[src/rtl/mc_control_fsm.sv]
// Multicycle MIPS control FSM with memory-wait timeout supervision.
// Optional ADDI support (AEX/AWB states) is enabled by defining MC_CONTROL_ADDI_EN.
module mc_control_fsm #(
    parameter int unsigned MAX_WAIT = 15
) (
    input  logic       clk,
    input  logic       rst_n,
    input  logic [5:0] opcode,
    input  logic       mem_ready,
    input  logic       zero,
    output logic       PCWrite,
    output logic       PCWriteCond,
    output logic       IorD,
    output logic       MemRead,
    output logic       MemWrite,
    output logic       IRWrite,
    output logic       MemtoReg,
    output logic       RegDst,
    output logic       RegWrite,
    output logic       ALUSrcA,
    output logic [1:0] ALUSrcB,
    output logic [1:0] ALUOp,
    output logic [1:0] PCSource,
    output logic       mem_timeout,
    output logic [3:0] state
);

    typedef enum logic [3:0] {
        FETCH  = 4'd0,
        DECODE = 4'd1,
        MEMADR = 4'd2,
        MEMRD  = 4'd3,
        MEMWB  = 4'd4,
        MEMWR  = 4'd5,
        REX    = 4'd6,
        RWB    = 4'd7,
        BEQ    = 4'd8,
        JMP    = 4'd9,
        AEX    = 4'd10,
        AWB    = 4'd11
    } state_t;

    localparam logic [5:0] OP_LW   = 6'b100011;
    localparam logic [5:0] OP_SW   = 6'b101011;
    localparam logic [5:0] OP_RTYP = 6'b000000;
    localparam logic [5:0] OP_BEQ  = 6'b000100;
    localparam logic [5:0] OP_J    = 6'b000010;
    localparam logic [5:0] OP_ADDI = 6'b001000;
    localparam logic [7:0] MAX_WAIT_C = 8'(MAX_WAIT);

    state_t      state_r;
    state_t      state_next_s;
    logic [7:0]  wait_cnt_r;
    logic [7:0]  wait_cnt_next_s;
    logic        waiting_s;
    logic        timeout_s;
    logic [15:0] ctl_s;

    // State and wait-counter registers; reset forces FETCH without a clock.
    always_ff @(posedge clk or negedge rst_n) begin
        if (!rst_n) begin
            state_r    <= FETCH;
            wait_cnt_r <= 8'd0;
        end else begin
            state_r    <= state_next_s;
            wait_cnt_r <= wait_cnt_next_s;
        end
    end

    // Next-state logic, timeout detection and wait-counter update.
    always_comb begin
        waiting_s    = (state_r == FETCH) || (state_r == MEMRD) || (state_r == MEMWR);
        timeout_s    = waiting_s && !mem_ready && (wait_cnt_r == MAX_WAIT_C);
        state_next_s = FETCH;
        case (state_r)
            FETCH: begin
                if (mem_ready) state_next_s = DECODE;
                else           state_next_s = FETCH;
            end
            DECODE: begin
                case (opcode)
                    OP_LW:   state_next_s = MEMADR;
                    OP_SW:   state_next_s = MEMADR;
                    OP_RTYP: state_next_s = REX;
                    OP_BEQ:  state_next_s = BEQ;
                    OP_J:    state_next_s = JMP;
`ifdef MC_CONTROL_ADDI_EN
                    OP_ADDI: state_next_s = AEX;
`endif
                    default: state_next_s = FETCH;
                endcase
            end
            MEMADR: begin
                if (opcode == OP_LW)      state_next_s = MEMRD;
                else if (opcode == OP_SW) state_next_s = MEMWR;
                else                      state_next_s = FETCH;
            end
            MEMRD: begin
                if (mem_ready)      state_next_s = MEMWB;
                else if (timeout_s) state_next_s = FETCH;
                else                state_next_s = MEMRD;
            end
            MEMWB: state_next_s = FETCH;
            MEMWR: begin
                if (mem_ready || timeout_s) state_next_s = FETCH;
                else                        state_next_s = MEMWR;
            end
            REX:   state_next_s = RWB;
            RWB:   state_next_s = FETCH;
            BEQ:   state_next_s = FETCH;
            JMP:   state_next_s = FETCH;
`ifdef MC_CONTROL_ADDI_EN
            AEX:   state_next_s = AWB;
            AWB:   state_next_s = FETCH;
`endif
            default: state_next_s = FETCH;
        endcase

        // A timeout in FETCH re-enters FETCH, so it restarts the count as well.
        if ((state_next_s != state_r) || timeout_s) begin
            wait_cnt_next_s = 8'd0;
        end else if (waiting_s && !mem_ready && (wait_cnt_r != 8'hFF)) begin
            wait_cnt_next_s = wait_cnt_r + 8'd1;
        end else begin
            wait_cnt_next_s = wait_cnt_r;
        end
    end

    // Moore output decode; bus order matches the output assignment below.
    always_comb begin
        ctl_s = 16'd0;
        case (state_r)
            FETCH: begin
                ctl_s[15]   = mem_ready;    // PCWrite
                ctl_s[12]   = 1'b1;         // MemRead
                ctl_s[10]   = mem_ready;    // IRWrite
                ctl_s[5:4]  = 2'b01;
            end
            DECODE: ctl_s[5:4] = 2'b11;
            MEMADR: begin
                ctl_s[6]    = 1'b1;
                ctl_s[5:4]  = 2'b10;
            end
            MEMRD: begin
                ctl_s[13]   = 1'b1;
                ctl_s[12]   = 1'b1;
            end
            MEMWB: begin
                ctl_s[9]    = 1'b1;
                ctl_s[7]    = 1'b1;
            end
            MEMWR: begin
                ctl_s[13]   = 1'b1;
                ctl_s[11]   = 1'b1;
            end
            REX: begin
                ctl_s[6]    = 1'b1;
                ctl_s[3:2]  = 2'b10;
            end
            RWB: begin
                ctl_s[8]    = 1'b1;
                ctl_s[7]    = 1'b1;
            end
            BEQ: begin
                ctl_s[14]   = 1'b1;
                ctl_s[6]    = 1'b1;
                ctl_s[3:2]  = 2'b01;
                ctl_s[1:0]  = 2'b01;
            end
            JMP: begin
                ctl_s[15]   = 1'b1;
                ctl_s[1:0]  = 2'b10;
            end
`ifdef MC_CONTROL_ADDI_EN
            AEX: begin
                ctl_s[6]    = 1'b1;
                ctl_s[5:4]  = 2'b10;
            end
            AWB: ctl_s[7] = 1'b1;
`endif
            default: ctl_s = 16'd0;
        endcase
    end

    // Reset gates every output so nothing is requested while rst_n is low.
    assign {PCWrite, PCWriteCond, IorD, MemRead, MemWrite, IRWrite, MemtoReg,
            RegDst, RegWrite, ALUSrcA, ALUSrcB, ALUOp, PCSource} = rst_n ? ctl_s : 16'd0;
    assign mem_timeout = rst_n & timeout_s;
    assign state       = state_r;

endmodule

[config.mk]
export PLATFORM = asap7
export DESIGN_NAME = mc_control_fsm
export DESIGN_NICKNAME = d
export VERILOG_FILES = /design/src/rtl/mc_control_fsm.sv
export SDC_FILE = /design/constraint.sdc
export NUM_CORES = 1
export LEC_CHECK = 0
export BUFFER_PORTS_ARGS = -buffer_cell BUFx2_ASAP7_75t_R
export CORE_ASPECT_RATIO = 1.1
export CORE_MARGIN = 1
export CORE_UTILIZATION = 30
export CORNER = TC
export DETAILED_ROUTE_END_ITERATION = 8
export PLACE_DENSITY_LB_ADDON = 0.1
export SETUP_SLACK_MARGIN = 2.0
export SLEW_MARGIN = 20
export SYNTH_ARGS = -nofsm -noshare
export SYNTH_HDL_FRONTEND = slang
export SYNTH_SLANG_ARGS = --single-unit
[constraint.sdc]
# times in ps, capacitances in fF
create_clock -name clk -period 660 [get_ports clk]
set_clock_uncertainty 20 [all_clocks]
set_input_delay 165 -clock clk [delete_from_list [all_inputs] [get_ports clk]]
set_output_delay 165 -clock clk [all_outputs]
set_load 2 [all_outputs]
[asap7_excerpts/config.mk]
# Excerpt of asap7/config.mk
# A value set with ?= is a default, which the design's own settings replace.
export DONT_USE_CELLS          = *x1p*_ASAP7* *xp*_ASAP7*
export DONT_USE_CELLS          += SDF* ICG*
export MIN_ROUTING_LAYER       ?= M2
export MIN_CLK_ROUTING_LAYER   ?= M4
export MAX_ROUTING_LAYER       ?= M7
[asap7_excerpts/tech.lef]
# Excerpt of asap7/lef/asap7_tech_1x_201209.lef
LAYER M1
  TYPE ROUTING ;
  DIRECTION VERTICAL ;
  PITCH 0.036 ;
  WIDTH 0.018 ;
END M1
LAYER M2
  TYPE ROUTING ;
  DIRECTION HORIZONTAL ;
  WIDTH 0.018 ;
  PITCH 0.045 0.036 ;
END M2
LAYER M3
  TYPE ROUTING ;
  DIRECTION VERTICAL ;
  PITCH 0.036 ;
  WIDTH 0.018 ;
END M3
LAYER M4
  TYPE ROUTING ;
  DIRECTION HORIZONTAL ;
  PITCH 0.048 ;
  WIDTH 0.024 ;
END M4
LAYER M5
  TYPE ROUTING ;
  DIRECTION VERTICAL ;
  PITCH 0.048 ;
  WIDTH 0.024 ;
END M5
LAYER M6
  TYPE ROUTING ;
  DIRECTION HORIZONTAL ;
  PITCH 0.064 ;
  WIDTH 0.032 ;
END M6
LAYER M7
  TYPE ROUTING ;
  DIRECTION VERTICAL ;
  PITCH 0.064 ;
  WIDTH 0.032 ;
  TYPE ROUTING ;
  DIRECTION VERTICAL ;
END M7
# Excerpt of asap7/lef/asap7sc7p5t_28_R_1x_220121a.lef
SITE asap7sc7p5t
  CLASS CORE ;
  SIZE 0.054 BY 0.270 ;
END asap7sc7p5t
[asap7_excerpts/setRC.tcl]
# Excerpt of asap7/setRC.tcl
# kohm/um and fF/um, for estimates until the routed wires are extracted.
set_layer_rc -layer M2 -resistance 4.62311E-02 -capacitance 1.84542E-01
set_layer_rc -layer M3 -resistance 3.63251E-02 -capacitance 1.53955E-01
set_layer_rc -layer M4 -resistance 2.03083E-02 -capacitance 1.89434E-01
set_layer_rc -layer M5 -resistance 1.93005E-02 -capacitance 1.71593E-01
set_layer_rc -layer M6 -resistance 1.18619E-02 -capacitance 1.76146E-01
set_layer_rc -layer M7 -resistance 1.25311E-02 -capacitance 1.47030E-01
set_wire_rc -signal -resistance 3.23151E-02 -capacitance 1.73323E-01
set_wire_rc -clock -resistance 5.13971E-02 -capacitance 1.44549E-01
[asap7_excerpts/cells.lib]
/* Excerpt of the cell library that the flow read, with its values unchanged. Cells: for some kinds
   of gate, the type with the most total area after synthesis of run 1. Some cells of the worst
   setup path after layout of run 1 are included. Some of that path's arcs have their delay table,
   with only the index points near the path's slews and loads. Where several tables fit an arc's
   edges, the slowest sets its delay; tables that set no delay on this path are left out. Further
   tables are examples, with their first few index points only. Units and nominal conditions, the
   same in each file, are given once. Everything else is left out. */
/* asap7/lib/NLDM/asap7sc7p5t_AO_RVT_TT_nldm_211120.lib.gz */
library (asap7sc7p5t_AO_RVT_TT_nldm_211120) {
  delay_model : table_lookup;
  capacitive_load_unit (1,ff);
  leakage_power_unit : "1pW";
  time_unit : "1ps";
  voltage_unit : "1V";
  nom_temperature : 25;
  nom_voltage : 0.7;
  operating_conditions (PVT_0P7V_25C) {
    process : 1;
    temperature : 25;
    voltage : 0.7;
  }
  lu_table_template (delay_template_7x7_x1) {
    variable_1 : input_net_transition;
    variable_2 : total_output_net_capacitance;
  }
  cell (AO21x1_ASAP7_75t_R) {
    area : 0.08748;
    pin (Y) {
      direction : output;
      function : "(A1 * A2) + (B)";
      max_capacitance : 46.08;
      timing () {
        related_pin : "B";
        timing_sense : positive_unate;
        timing_type : combinational;
        when : "(!A1 * A2)";
        cell_rise (delay_template_7x7_x1) {
          index_1 ("20, 40, 80");
          index_2 ("0.72, 1.44");
          values ( \
            "18.483, 21.5831", \
            "22.6296, 25.7789", \
            "28.2606, 31.4882" \
          );
        }
      }
    }
    pin (A1) {
      direction : input;
      capacitance : 0.556025;
      rise_capacitance : 0.556025;
      fall_capacitance : 0.547479;
    }
    pin (A2) {
      direction : input;
      capacitance : 0.57002;
      rise_capacitance : 0.57002;
      fall_capacitance : 0.56961;
    }
    pin (B) {
      direction : input;
      capacitance : 0.570737;
      rise_capacitance : 0.56451;
      fall_capacitance : 0.570737;
    }
  }
}
/* asap7/lib/NLDM/asap7sc7p5t_INVBUF_RVT_TT_nldm_220122.lib.gz */
library (asap7sc7p5t_INVBUF_RVT_TT_nldm_211120) {
  lu_table_template (delay_template_7x7_x1) {
    variable_1 : input_net_transition;
    variable_2 : total_output_net_capacitance;
  }
  cell (BUFx2_ASAP7_75t_R) {
    area : 0.0729;
    pin (Y) {
      direction : output;
      function : "A";
      max_capacitance : 92.16;
      timing () {
        related_pin : "A";
        timing_sense : positive_unate;
        timing_type : combinational;
        cell_rise (delay_template_7x7_x1) {
          index_1 ("5, 10, 20");
          index_2 ("1.44, 2.88, 5.76, 11.52, 23.04");
          values ( \
            "17.1391, 20.4947, 26.5415, 38.1179, 60.9729", \
            "18.9382, 22.2233, 28.3809, 39.8884, 62.7182", \
            "22.2077, 25.515, 31.5351, 43.0399, 65.9169" \
          );
        }
      }
    }
    pin (A) {
      direction : input;
      capacitance : 0.534279;
      rise_capacitance : 0.534279;
      fall_capacitance : 0.53423;
    }
  }
}
/* asap7/lib/NLDM/asap7sc7p5t_OA_RVT_TT_nldm_211120.lib.gz */
library (asap7sc7p5t_OA_RVT_TT_nldm_211120) {
  cell (OAI21x1_ASAP7_75t_R) {
    area : 0.11664;
    leakage_power () {
      value : 140.085;
    }
    pin (Y) {
      direction : output;
      function : "(!A1 * !A2) + (!B)";
      max_capacitance : 46.08;
    }
    pin (A1) {
      direction : input;
      capacitance : 1.1124;
      rise_capacitance : 1.1124;
      fall_capacitance : 1.09705;
    }
    pin (A2) {
      direction : input;
      capacitance : 0.952497;
      rise_capacitance : 0.952497;
      fall_capacitance : 0.952422;
    }
    pin (B) {
      direction : input;
      capacitance : 1.25069;
      rise_capacitance : 1.24855;
      fall_capacitance : 1.25069;
    }
  }
}
/* asap7/lib/NLDM/asap7sc7p5t_SEQ_RVT_TT_nldm_220123.lib */
library (asap7sc7p5t_SEQ_RVT_TT_nldm_220123) {
  power_lut_template (passive_power_template_7x1) {
    variable_1 : input_transition_time;
  }
  cell (DFFASRHQNx1_ASAP7_75t_R) {
    area : 0.37908;
    leakage_power () {
      value : 288.555;
    }
    pin (QN) {
      direction : output;
      function : "IQN";
      max_capacitance : 46.08;
    }
    pin (CLK) {
      direction : input;
      capacitance : 0.462899;
      rise_capacitance : 0.462899;
      fall_capacitance : 0.461096;
      internal_power () {
        when : "(!D * !RESETN * !SETN * !QN)";
        rise_power (passive_power_template_7x1) {
          index_1 ("5, 10");
          values ( \
            "0.267014, 0.264108" \
          );
        }
      }
    }
    pin (D) {
      direction : input;
      capacitance : 0.561679;
      rise_capacitance : 0.561679;
      fall_capacitance : 0.558755;
    }
    pin (RESETN) {
      direction : input;
      capacitance : 0.73979;
      rise_capacitance : 0.73979;
      fall_capacitance : 0.737324;
    }
    pin (SETN) {
      direction : input;
      capacitance : 1.07945;
      rise_capacitance : 1.07724;
      fall_capacitance : 1.07945;
    }
    ff (IQN,IQNN) {
      clear : "!SETN";
      clocked_on : "CLK";
      next_state : "!D";
      preset : "!RESETN";
    }
  }
}
/* asap7/lib/NLDM/asap7sc7p5t_SIMPLE_RVT_TT_nldm_211120.lib.gz */
library (asap7sc7p5t_SIMPLE_RVT_TT_nldm_211120) {
  lu_table_template (delay_template_7x7_x1) {
    variable_1 : input_net_transition;
    variable_2 : total_output_net_capacitance;
  }
  power_lut_template (power_template_7x7_x1) {
    variable_1 : input_transition_time;
    variable_2 : total_output_net_capacitance;
  }
  cell (AND3x1_ASAP7_75t_R) {
    area : 0.08748;
    leakage_power () {
      value : 100.76;
    }
    pin (Y) {
      direction : output;
      function : "(A * B * C)";
      max_capacitance : 46.08;
      internal_power () {
        related_pin : "C";
        rise_power (power_template_7x7_x1) {
          index_1 ("5, 10");
          index_2 ("0.72, 1.44, 2.88");
          values ( \
            "0.0961498, 0.100344, 0.104852", \
            "0.092988, 0.09699, 0.101525" \
          );
        }
      }
    }
    pin (A) {
      direction : input;
      capacitance : 0.589755;
      rise_capacitance : 0.589102;
      fall_capacitance : 0.589755;
    }
    pin (B) {
      direction : input;
      capacitance : 0.553015;
      rise_capacitance : 0.553015;
      fall_capacitance : 0.541101;
    }
    pin (C) {
      direction : input;
      capacitance : 0.55229;
      rise_capacitance : 0.55229;
      fall_capacitance : 0.539277;
    }
  }
  cell (AND5x1_ASAP7_75t_R) {
    area : 0.11664;
    pin (Y) {
      direction : output;
      function : "(A * B * C * D * E)";
      max_capacitance : 368.64;
      timing () {
        related_pin : "D";
        timing_sense : positive_unate;
        timing_type : combinational;
        cell_rise (delay_template_7x7_x1) {
          index_1 ("80, 160");
          index_2 ("5.76, 11.52");
          values ( \
            "71.088, 94.7693", \
            "78.4799, 102.29" \
          );
        }
      }
    }
    pin (A) {
      direction : input;
      capacitance : 0.515454;
      rise_capacitance : 0.513543;
      fall_capacitance : 0.515454;
    }
    pin (B) {
      direction : input;
      capacitance : 0.467662;
      rise_capacitance : 0.467662;
      fall_capacitance : 0.45698;
    }
    pin (C) {
      direction : input;
      capacitance : 0.466734;
      rise_capacitance : 0.466734;
      fall_capacitance : 0.454886;
    }
    pin (D) {
      direction : input;
      capacitance : 0.468173;
      rise_capacitance : 0.468173;
      fall_capacitance : 0.455267;
    }
    pin (E) {
      direction : input;
      capacitance : 0.505024;
      rise_capacitance : 0.505024;
      fall_capacitance : 0.491115;
    }
  }
  cell (OR4x1_ASAP7_75t_R) {
    area : 0.10206;
    leakage_power () {
      value : 88.8269;
    }
    pin (Y) {
      direction : output;
      function : "(A) + (B) + (C) + (D)";
      max_capacitance : 46.08;
    }
    pin (A) {
      direction : input;
      capacitance : 0.596175;
      rise_capacitance : 0.596175;
      fall_capacitance : 0.592498;
    }
    pin (B) {
      direction : input;
      capacitance : 0.551855;
      rise_capacitance : 0.541074;
      fall_capacitance : 0.551855;
    }
    pin (C) {
      direction : input;
      capacitance : 0.547777;
      rise_capacitance : 0.537029;
      fall_capacitance : 0.547777;
    }
    pin (D) {
      direction : input;
      capacitance : 0.567232;
      rise_capacitance : 0.554792;
      fall_capacitance : 0.567232;
    }
  }
  cell (XNOR2x2_ASAP7_75t_R) {
    area : 0.16038;
    leakage_power () {
      value : 236.537;
    }
    pin (Y) {
      direction : output;
      function : "(A * B) + (!A * !B)";
      max_capacitance : 92.16;
    }
    pin (A) {
      direction : input;
      capacitance : 0.972655;
      rise_capacitance : 0.968393;
      fall_capacitance : 0.972655;
    }
    pin (B) {
      direction : input;
      capacitance : 0.940348;
      rise_capacitance : 0.940348;
      fall_capacitance : 0.83577;
    }
  }
}
* Cells and area after synthesis of run 1, for the excerpt's cell types
Cells by type:
- DFFASRHQNx1 | count 12, total area 4.549 um^2
- AND3x1 | count 11, total area 0.962 um^2
- XNOR2x2 | count 6, total area 0.962 um^2
- OAI21x1 | count 6, total area 0.700 um^2
- OR4x1 | count 6, total area 0.612 um^2
- BUFx2 | count 5, total area 0.364 um^2
- AND5x1 | count 3, total area 0.350 um^2
- AO21x1 | count 3, total area 0.262 um^2
- types not in the excerpt (23) | count 66, total area 6.488 um^2
- all cells | count 118, total area 15.251 um^2

* Slew, load and delay along the final worst setup path of run 1
With extracted wires. A load is pins plus wire; the timer also models wire resistance, so a delay can differ from the table's value at that load.
Start of the path: path kind input -> output, arrival at the input port 165.0 ps
Arcs:
- BUFx2 | pins A->Y, edge in and out rise->rise, input wire delay 0.0 ps, input transition 0.1 ps, output load 18.80 fF, cell delay 49.0 ps
- AND5x1 | pins D->Y, edge in and out rise->rise, input wire delay 4.6 ps, input transition 92.6 ps, output load 2.43 fF, cell delay 58.5 ps
- AO21x1 | pins B->Y, edge in and out rise->rise, input wire delay 0.1 ps, input transition 32.7 ps, output load 0.56 fF, cell delay 20.4 ps
- BUFx2 | pins A->Y, edge in and out rise->rise, input wire delay 0.0 ps, input transition 11.1 ps, output load 2.18 fF, cell delay 20.9 ps
End of the path: arrival 318.7 ps, required time 475.0 ps, path slack 156.3 ps

==> results of run 1 <==
[worst reg2reg max path: cells and delay by family, from the launching register on]
kind,cells,stage delay (ps)
simple gates,4,156
buf+inv,1,35
flops,1,120
xor+xnor,1,41
[cells in the final DEF, fill, tap and decap left out, types with 4 or more instances in the layout]
cell	n
AND3x1	11
AND4x1	6
BUFx2	32
DFFASRHQNx1	12
INVx1	10
NAND2x1	6
NOR2x1	4
OAI21x1	6
OR2x2	5
OR3x1	6
OR4x1	6
TIEHIx1	12
XNOR2x2	6
[per-layer routing]
layer | vias to the layer above | share of wire (%)
M5 | 0 | 4.0
M7 | - | 0
M2 | 655 | 38
M1 | 482 | -
M6 | 0 | 0
M4 | 15 | 10
M3 | 78 | 47
[final cells by class]
| cell class | count | area share (%) |
|---|---|---|
| multi-input cells | 85 | 49.39 |
| flip-flops and latches | 12 | 23.71 |
| repair buffers | 29 | 11.02 |
| well taps | 54 | 8.207 |
| inverters | 12 | 2.888 |
| tie cells | 12 | 2.736 |
| clock buffers | 4 | 2.052 |
[power groups by stage]
| stage | combinational [uW] | clock [uW] | sequential, uW |
|---|---|---|---|
| floorplan | 12.0 | 0 | 15.9 |
| global placement | 14.6 | 0 | 16.9 |
| detailed placement | 14.7 | 0 | 17.0 |
| CTS | 14.7 | 17.2 | 16.6 |
| global route | 15.4 | 17.9 | 16.7 |
| finish | 14.7 | 16.9 | 16.6 |
[worst paths after layout]
check                         startpoint             to  slack (ps)  cells after the start
max reg2reg                     state[1]  wait_cnt_r[5]         269                      6
min                        wait_cnt_r[7]  wait_cnt_r[7]          55                      2
min in group asynchronous          rst_n  wait_cnt_r[4]         111                      1
max in group asynchronous          rst_n       state[2]         484                      1
min reg2reg                wait_cnt_r[7]  wait_cnt_r[7]          55                      2
max                                rst_n        ALUSrcA         156                      4
[per-stage QoR]
stage                     power, uW  instance area (sq um)  hold slack (ps)
final                         48.13                  19.19            54.55
after floorplan               27.89                  15.73            52.26
after CTS                     48.51                  19.19            54.97
after global routing          49.97                  19.19            57.66
after global placement        31.49                  18.79            55.66
after detailed placement      31.72                  18.79            55.94
[state kept, by name, indices dropped and copies added (netlist names)]
| signal | count |
|---|---|
| wait_cnt_r | 8 |
| state | 4 |
[cells by family (layout without fill, tap and decap cells)]
kind of cell | after synthesis | after routing | synth area share (%)
other | 1 | 12 | 0.2868
xor gates and xnor gates | 9 | 9 | 9.465
DFF | 12 | 12 | 29.83
buffers and inverters | 20 | 45 | 7.744
AOI/OAI and AO/OA | 16 | 16 | 12.52
and+or+nand+nor | 60 | 60 | 40.15
==> metrics.cfg, run 1 <==
[status]
status = completed

[finish]
finalNetCount = 165
drive_above_1_share_pct = 41.56
regArea_sq_um = 4.549
multi_input_area_sq_um = 9.477
post-route-util_pct = 38.99
fillers = 273
fin_cells = 208
area_growth_pct = 25.81
antenna_cells = 0

[power_and_ir_drop]
switchingPower_uw = 17.09
power.leakage_uw = 0.01547
swShare_pct = 35.52
comb_power_share_pct = 30.5
clkPwrFrac_pct = 35.1
p_int_uw = 31.02
ir_drop_v = 0.0005302
p_per_area_nw_per_um2 = 2509
seqPwrFrac_pct = 34.4

[setup_path]
crit_required_ps = 475
crit_buf_inv = 2
slowest_delay_ps = 58
crit_family = buffers and inverters
crit_fanout = 24
slowest_stage = AND5x1
crit_chain = BUFx2 -> AND5x1 -> AO21x1 -> BUFx2
crit_path_start_kind = input pin
endpoint_kind = output pin
path_class = input pin to output pin
crit_top_cell = BUFx2
arrival_ps = 319

[synth]
yosysTopAreaCell = DFFASRHQNx1
synth.most_common_cell = DFFASRHQNx1
synth.avg_cell_area_sq_um = 0.1292
synth_area_sq_um = 15.25
yosys.cell_types.count = 31
synth.top_cells.by_area = DFFASRHQNx1, AND3x1, XNOR2x2
ys.warnings.count = 1
ys_async_sr_fraction_pct = 100.0
yosys-top-cells-count = DFFASRHQNx1, AND3x1, INVx1
synth_seq_cells = 12
synth_seq_area_share_pct = 29.83
syn_inst = 118
ys.flop_type = DFFASRHQNx1
netlist.area_leader.share_pct = 29.83

[global_route]
use_m2_pct = 10.41
use_m4_pct = 1.935
grt_max_degree = 25
busiest_layer = M2
grt_pass1_wl_um = 538
grt_util_all_layers_pct = 5.012
gr-total-overflow = 0
grt_pass1_vias = 1196
use_m3_pct = 10.06

[sta]
rsz0062_at_grt = false
fmax_mhz = 1985
worst_pin_slew_ps = 145.1
period_share_pct = 76.32
setup_violations = 0
drv_slew = 0
relSlewSlack_pct = 54.65
hold_violations = 0
fin_tns_setup_ps = 0
setup_slack_ps = 156.3
finalCriticalPeriod_ps = 503.7

[clock_network]
cts_buffers = 3
root_buffer = BUFx2
cts.sink_count = 12
cts.htree.levels = 1
clock_path_buffers = 2
cts_hold_buf = 0
cts_resized = 0
clk_pin_slew_ps = 22
clock_latency_ps = 41
tritoncts = built
post-cts-setup-buffers = 0

[drt]
m3RoutedLength_um = 155
ant_nets = 0
drc_errors = 0
routed_via_density = 5.913
drt-pass1-iter-count = 2
drt_wl_total_um = 328
dr_wl_m4_um = 34
avgRoutedWirePerCell_um = 1.577
vias = 1230
drt-initial-drc-count = 9
wl_m2_um = 124

[die]
io_pins = 31
die_h_um = 9.478
start_util_pct = 30.99
die_area_sq_um = 83.39
rows = 27
core_area_sq_um = 49.21
die_w_um = 8.798

[worst_hold_path]
min_path_type = register to register

[placed_design]
dpl_worst_slack_ps = 155.7
dpl.hpwl_um = 260.1
place_congestion = 0.4996
numPortBuffers = 29
dp_cells = 204

[job]
max_cap_violations = 0

Note: power is estimated with default switching activity, not from simulation.
==> run 2: changes to the inputs <==
==> constraint.sdc (replaced) <==
# times in ps, capacitances in fF
create_clock -name clk -period 430 [get_ports clk]
set_clock_uncertainty 20 [all_clocks]
set_input_delay 107.5 -clock clk [delete_from_list [all_inputs] [get_ports clk]]
set_output_delay 107.5 -clock clk [all_outputs]
set_load 2 [all_outputs]
==> run 2 against run 1 <==
  * Power increased by 56%
  * First-iteration DRC count rose to 3.6 times the previous value
  * Setup slack worse by 130 ps
  * Routed wire length rose by 0.91%
  * Sequential cell count unchanged
  * Clock-buffer cell count is the same
  * Combinational power increased by 62%
  * Register-to-register slack lost 210 ps
  * Final cell count rose by 1.9%
  * Critical endpoint is now PCWrite
  * Largest cell class unchanged
  * Largest power group unchanged
  * Highest routed layer unchanged
==> metrics.cfg, run 2 (synthesized netlist as in run 1, its figures left out) <==
[status]
status = completed

[setup_path]
r2r_start = state[2]
crit_path_start_kind = register
rrSetupSlack_ps = 63
crit_path_end = PCWrite
arrival_ps = 280
crit_fanout = 10
path_class = register to output pin
setup.worst_path.start = state[0]
endpoint_kind = output pin
crit_required_ps = 303
worstReg2RegEnd = wait_cnt_r[6]
rr_worst_depth = 6

[power_and_ir_drop]
power.leakage_uw = 0.01609
ir_drop_v = 0.0007208
power.total_uw = 74.85
p_per_area_nw_per_um2 = 3831

[clock_network]
cts.sink_count = 12
root_buffer = BUFx2
cts.htree.levels = 1
clk_pin_slew_ps = 24
cts_buffers = 3
cts_hold_buf = 0
post-cts-setup-buffers = 0
clock_latency_ps = 41
tritoncts = built
cts_resized = 0
clock_path_buffers = 2

[job]
max_cap_violations = 0

[sta]
rsz0062_at_grt = false
fin_tns_setup_ps = 0
fmax_mhz = 2455
period_share_pct = 94.75
drv_slew = 0
relSlewSlack_pct = 69.55
worst_pin_slew_ps = 97.45
setup_violations = 0
finalCriticalPeriod_ps = 407.4
hold_violations = 0

[die]
die_area_sq_um = 83.39
start_util_pct = 30.99
core_area_sq_um = 49.21
die_w_um = 8.798
rows = 27
die_h_um = 9.478
io_pins = 31

[finish]
fillers = 275
largest_register_ffs = 8
final_cell_mix = BUFx2, DFFASRHQNx1, TIEHIx1
final_common_cell = BUFx2
antenna_cells = 0
drive_above_1_share_pct = 43.04
finalNetCount = 169
area_growth_pct = 28.10
regMostFlops = wait_cnt_r

[drt]
drt_wl_total_um = 331
drt-initial-drc-count = 32
ant_nets = 0
routed_via_density = 5.991
drc_errors = 0
vias = 1270
drt-pass1-iter-count = 2
avgRoutedWirePerCell_um = 1.561

[global_route]
gr-total-overflow = 0
grt_pass1_wl_um = 547
grt_max_degree = 14
grt_pass1_vias = 1208
grt_util_all_layers_pct = 5.074

[placed_design]
numPortBuffers = 29
place_congestion = 0.5106
dpl.hpwl_um = 271.4

[worst_hold_path]
min_path_type = register to register

[run 2: through the flow]
stage | utilization, % | worst slack, ps | instances | cell area (sq um) | hold slack (ps)
floorplan | - | 66.77 | 129 | 15.73 | 52.26
detailed placement | 38.90 | 39.76 | 208 | 19.14 | 56.02
global placement | 38.90 | 39.83 | 208 | 19.14 | 55.70
CTS | 39.70 | 20.27 | 212 | 19.54 | 55.29
global route | 39.70 | 11.53 | 212 | 19.54 | 58.87
finish | 39.70 | 22.59 | 212 | 19.54 | 55.48
[run 2: area by class of cell]
type	count	area, sq um	share of cell area, %
Timing Repair Buffer	33	2.464	12.61
Sequential cell	12	4.549	23.28
Tie cell	12	0.5249	2.687
Inverter	12	0.5540	2.836
Tap cell	54	1.575	8.060
Multi-Input combinational cell	85	9.477	48.51
Clock buffer	4	0.3937	2.015
[run 2: per-layer routing]
layer / GRT usage, % / share of wire (%) / wire length [um] / vias up
M2: 9.742 / 37 / 123 / 699
M1: - / - / - / 490
M3: 10.83 / 49 / 162 / 67
M7: 0 / 0 / 0 / -
M4: 1.935 / 9.7 / 32 / 14
M5: 2.101 / 3.9 / 13 / 0
M6: 0 / 0 / 0 / 0
[run 2: power by group]
group / switching (uW) / internal [uW]
Combinational: 12.4 / 11.4
Sequential: 3.01 / 21.9
Clock: 11.2 / 14.9
Total: 26.6 / 48.2
[run 2: worst max-delay path: stages (launching register included)]
cell         delay (ps)
DFFASRHQNx1          97
INVx1                50
AND5x1               50
OR2x2                21
BUFx2                20
[run 2: how the worst min path moves through the flow]
stage | from | endpoint | slack, ps | cells past startpoint
2_1_floorplan | wait_cnt_r[7] | wait_cnt_r[7] | 52 | 2
3_3_place_gp | wait_cnt_r[7] | wait_cnt_r[7] | 56 | 2
3_5_place_dp | wait_cnt_r[7] | wait_cnt_r[7] | 56 | 2
4_1_cts | wait_cnt_r[7] | wait_cnt_r[7] | 55 | 2
5_1_grt | wait_cnt_r[7] | wait_cnt_r[7] | 59 | 2
6_report | wait_cnt_r[7] | wait_cnt_r[7] | 55 | 2
==> run 3: changes to the inputs <==
--- a/config.mk
+++ b/config.mk
@@ -12,6 +12,7 @@
 export CORNER = TC
 export DETAILED_ROUTE_END_ITERATION = 8
 export PLACE_DENSITY_LB_ADDON = 0.1
+export REMOVE_ABC_BUFFERS = 1
 export SETUP_SLACK_MARGIN = 2.0
 export SLEW_MARGIN = 20
 export SYNTH_ARGS = -nofsm -noshare
==> run 3 against run 2 <==
  * Critical path depth increased by 1
  * Setup slack gained 0.43 ps
  * Clock-buffer cell count unchanged
  * Power is 1.0% lower
  * Sequential share of layout area increased by 0.10 points
  * Combinational power about the same
  * Sequential cell count stayed put
==> metrics.cfg, run 3 (synthesized netlist as in run 1, its figures left out) <==
[status]
status = completed

[setup_path]
crit_chain = AND2x2 -> AND3x1 -> OAI21x1 -> NOR2x1 -> BUFx2
worstReg2RegEnd = wait_cnt_r[6]
crit_required_ps = 303
crit_path_start_kind = register
path_class = register to output pin
slowest_stage = DFFASRHQNx1
crit_family = simple AND/OR/NAND/NOR gates
rrSetupSlack_ps = 61
endpoint_kind = output pin
arrival_ps = 279
crit_buf_inv = 1
slowest_delay_ps = 96
crit_fanout = 10
r2r_start = state[2]
rr_worst_depth = 6

[clock_network]
cts_resized = 0
root_buffer = BUFx2
clock_latency_ps = 41
clk_pin_slew_ps = 23
post-cts-setup-buffers = 0
clock_path_buffers = 2
cts.sink_count = 12
cts.htree.levels = 1
tritoncts = built
cts_buffers = 3
cts_hold_buf = 0

[drt]
drt-pass1-iter-count = 2
routed.top_layer = M5
vias = 1259
m3RoutedLength_um = 166
wl_m2_um = 129
drc_errors = 0
drt-initial-drc-count = 15
drt_wl_total_um = 336
avgRoutedWirePerCell_um = 1.592
dr_wl_m4_um = 23
routed_via_density = 5.967
ant_nets = 0

[sta]
finalCriticalPeriod_ps = 407.0
fin_tns_setup_ps = 0
period_share_pct = 94.65
rsz0062_at_grt = false
setup_violations = 0
fmax_mhz = 2457
hold_violations = 0
worst_pin_slew_ps = 90.76
drv_slew = 0
relSlewSlack_pct = 71.64

[die]
start_util_pct = 30.99
die_h_um = 9.478
die_w_um = 8.798
rows = 27
io_pins = 31
core_area_sq_um = 49.21
die_area_sq_um = 83.39

[placed_design]
dpl.hpwl_um = 268.7
numPortBuffers = 29
place_congestion = 0.4882
place_area_sq_um = 19.06

[finish]
final_cell_mix = BUFx2, DFFASRHQNx1, TIEHIx1
regMostFlops = wait_cnt_r
final_common_cell = BUFx2
antenna_cells = 0
postLayoutCellArea_sq_um = 19.45
drive_above_1_share_pct = 42.68
area_growth_pct = 27.53
largest_register_ffs = 8
finalNetCount = 168

[job]
max_cap_violations = 0

[global_route]
grt_pass1_vias = 1196
gr-total-overflow = 0
grt_util_all_layers_pct = 5.143
grt_pass1_wl_um = 552
grt_max_degree = 15

[worst_hold_path]
min_path_type = input pin to asynchronous set/reset pin

[power_and_ir_drop]
power.leakage_uw = 0.01589
p_per_area_nw_per_um2 = 3810
ir_drop_v = 0.0009905

[run 3: cell types whose count changed in the layout (fill, tap and decap cells not counted), sizes merged]
cell  change
BUF       -1
[run 3: report_power, final]
group          internal (uW)  total (uW)  leakage, uW  switching (uW)
Sequential              21.9        24.8      0.00173            2.91
Clock                   14.9        25.5     0.000443            10.7
Combinational           11.3        23.7       0.0137            12.4
[run 3: final cells by class]
class	instances	area (sq um)
timing repair buffer	32	2.377
tap	54	1.575
fill	274	29.76
sequential	12	4.549
inverter	12	0.5540
tie	12	0.5249
multi-input combinational	85	9.477
clock buffer	4	0.3937
[run 3: how the worst max path moves through the flow]
stage	startpoint	endpoint	slack [ps]	cells past startpoint
after global routing	state[2]	mem_timeout	11	5
final	state[2]	mem_timeout	23	5
after CTS	state[2]	mem_timeout	21	5
after detailed placement	opcode[3]	wait_cnt_r[4]	28	7
after global placement	opcode[3]	wait_cnt_r[5]	30	7
after floorplan	opcode[3]	wait_cnt_r[4]	66	6
[run 3: per-layer routing]
layer / track usage [%] / vias to the layer above
M1: - / 488
M2: 11.29 / 686
M3: 10.33 / 61
M4: 1.638 / 24
M5: 1.681 / 0
M6: 0 / 0
M7: 0 / -
[run 3: per-stage QoR]
step           total power (uW)  setup WS, ps  hold slack, ps  instances  utilization [%]
6_report                  74.10         23.02           41.31        211            39.53
5_1_grt                   77.23         11.24           40.06        211            39.53
4_1_cts                   74.83         20.76           41.14        211            39.53
3_5_place_dp              49.25         28.07           55.39        207            38.73
3_3_place_gp              49.02         29.81           54.40        207            38.73
2_1_floorplan             41.88         66.16           52.26        121                -
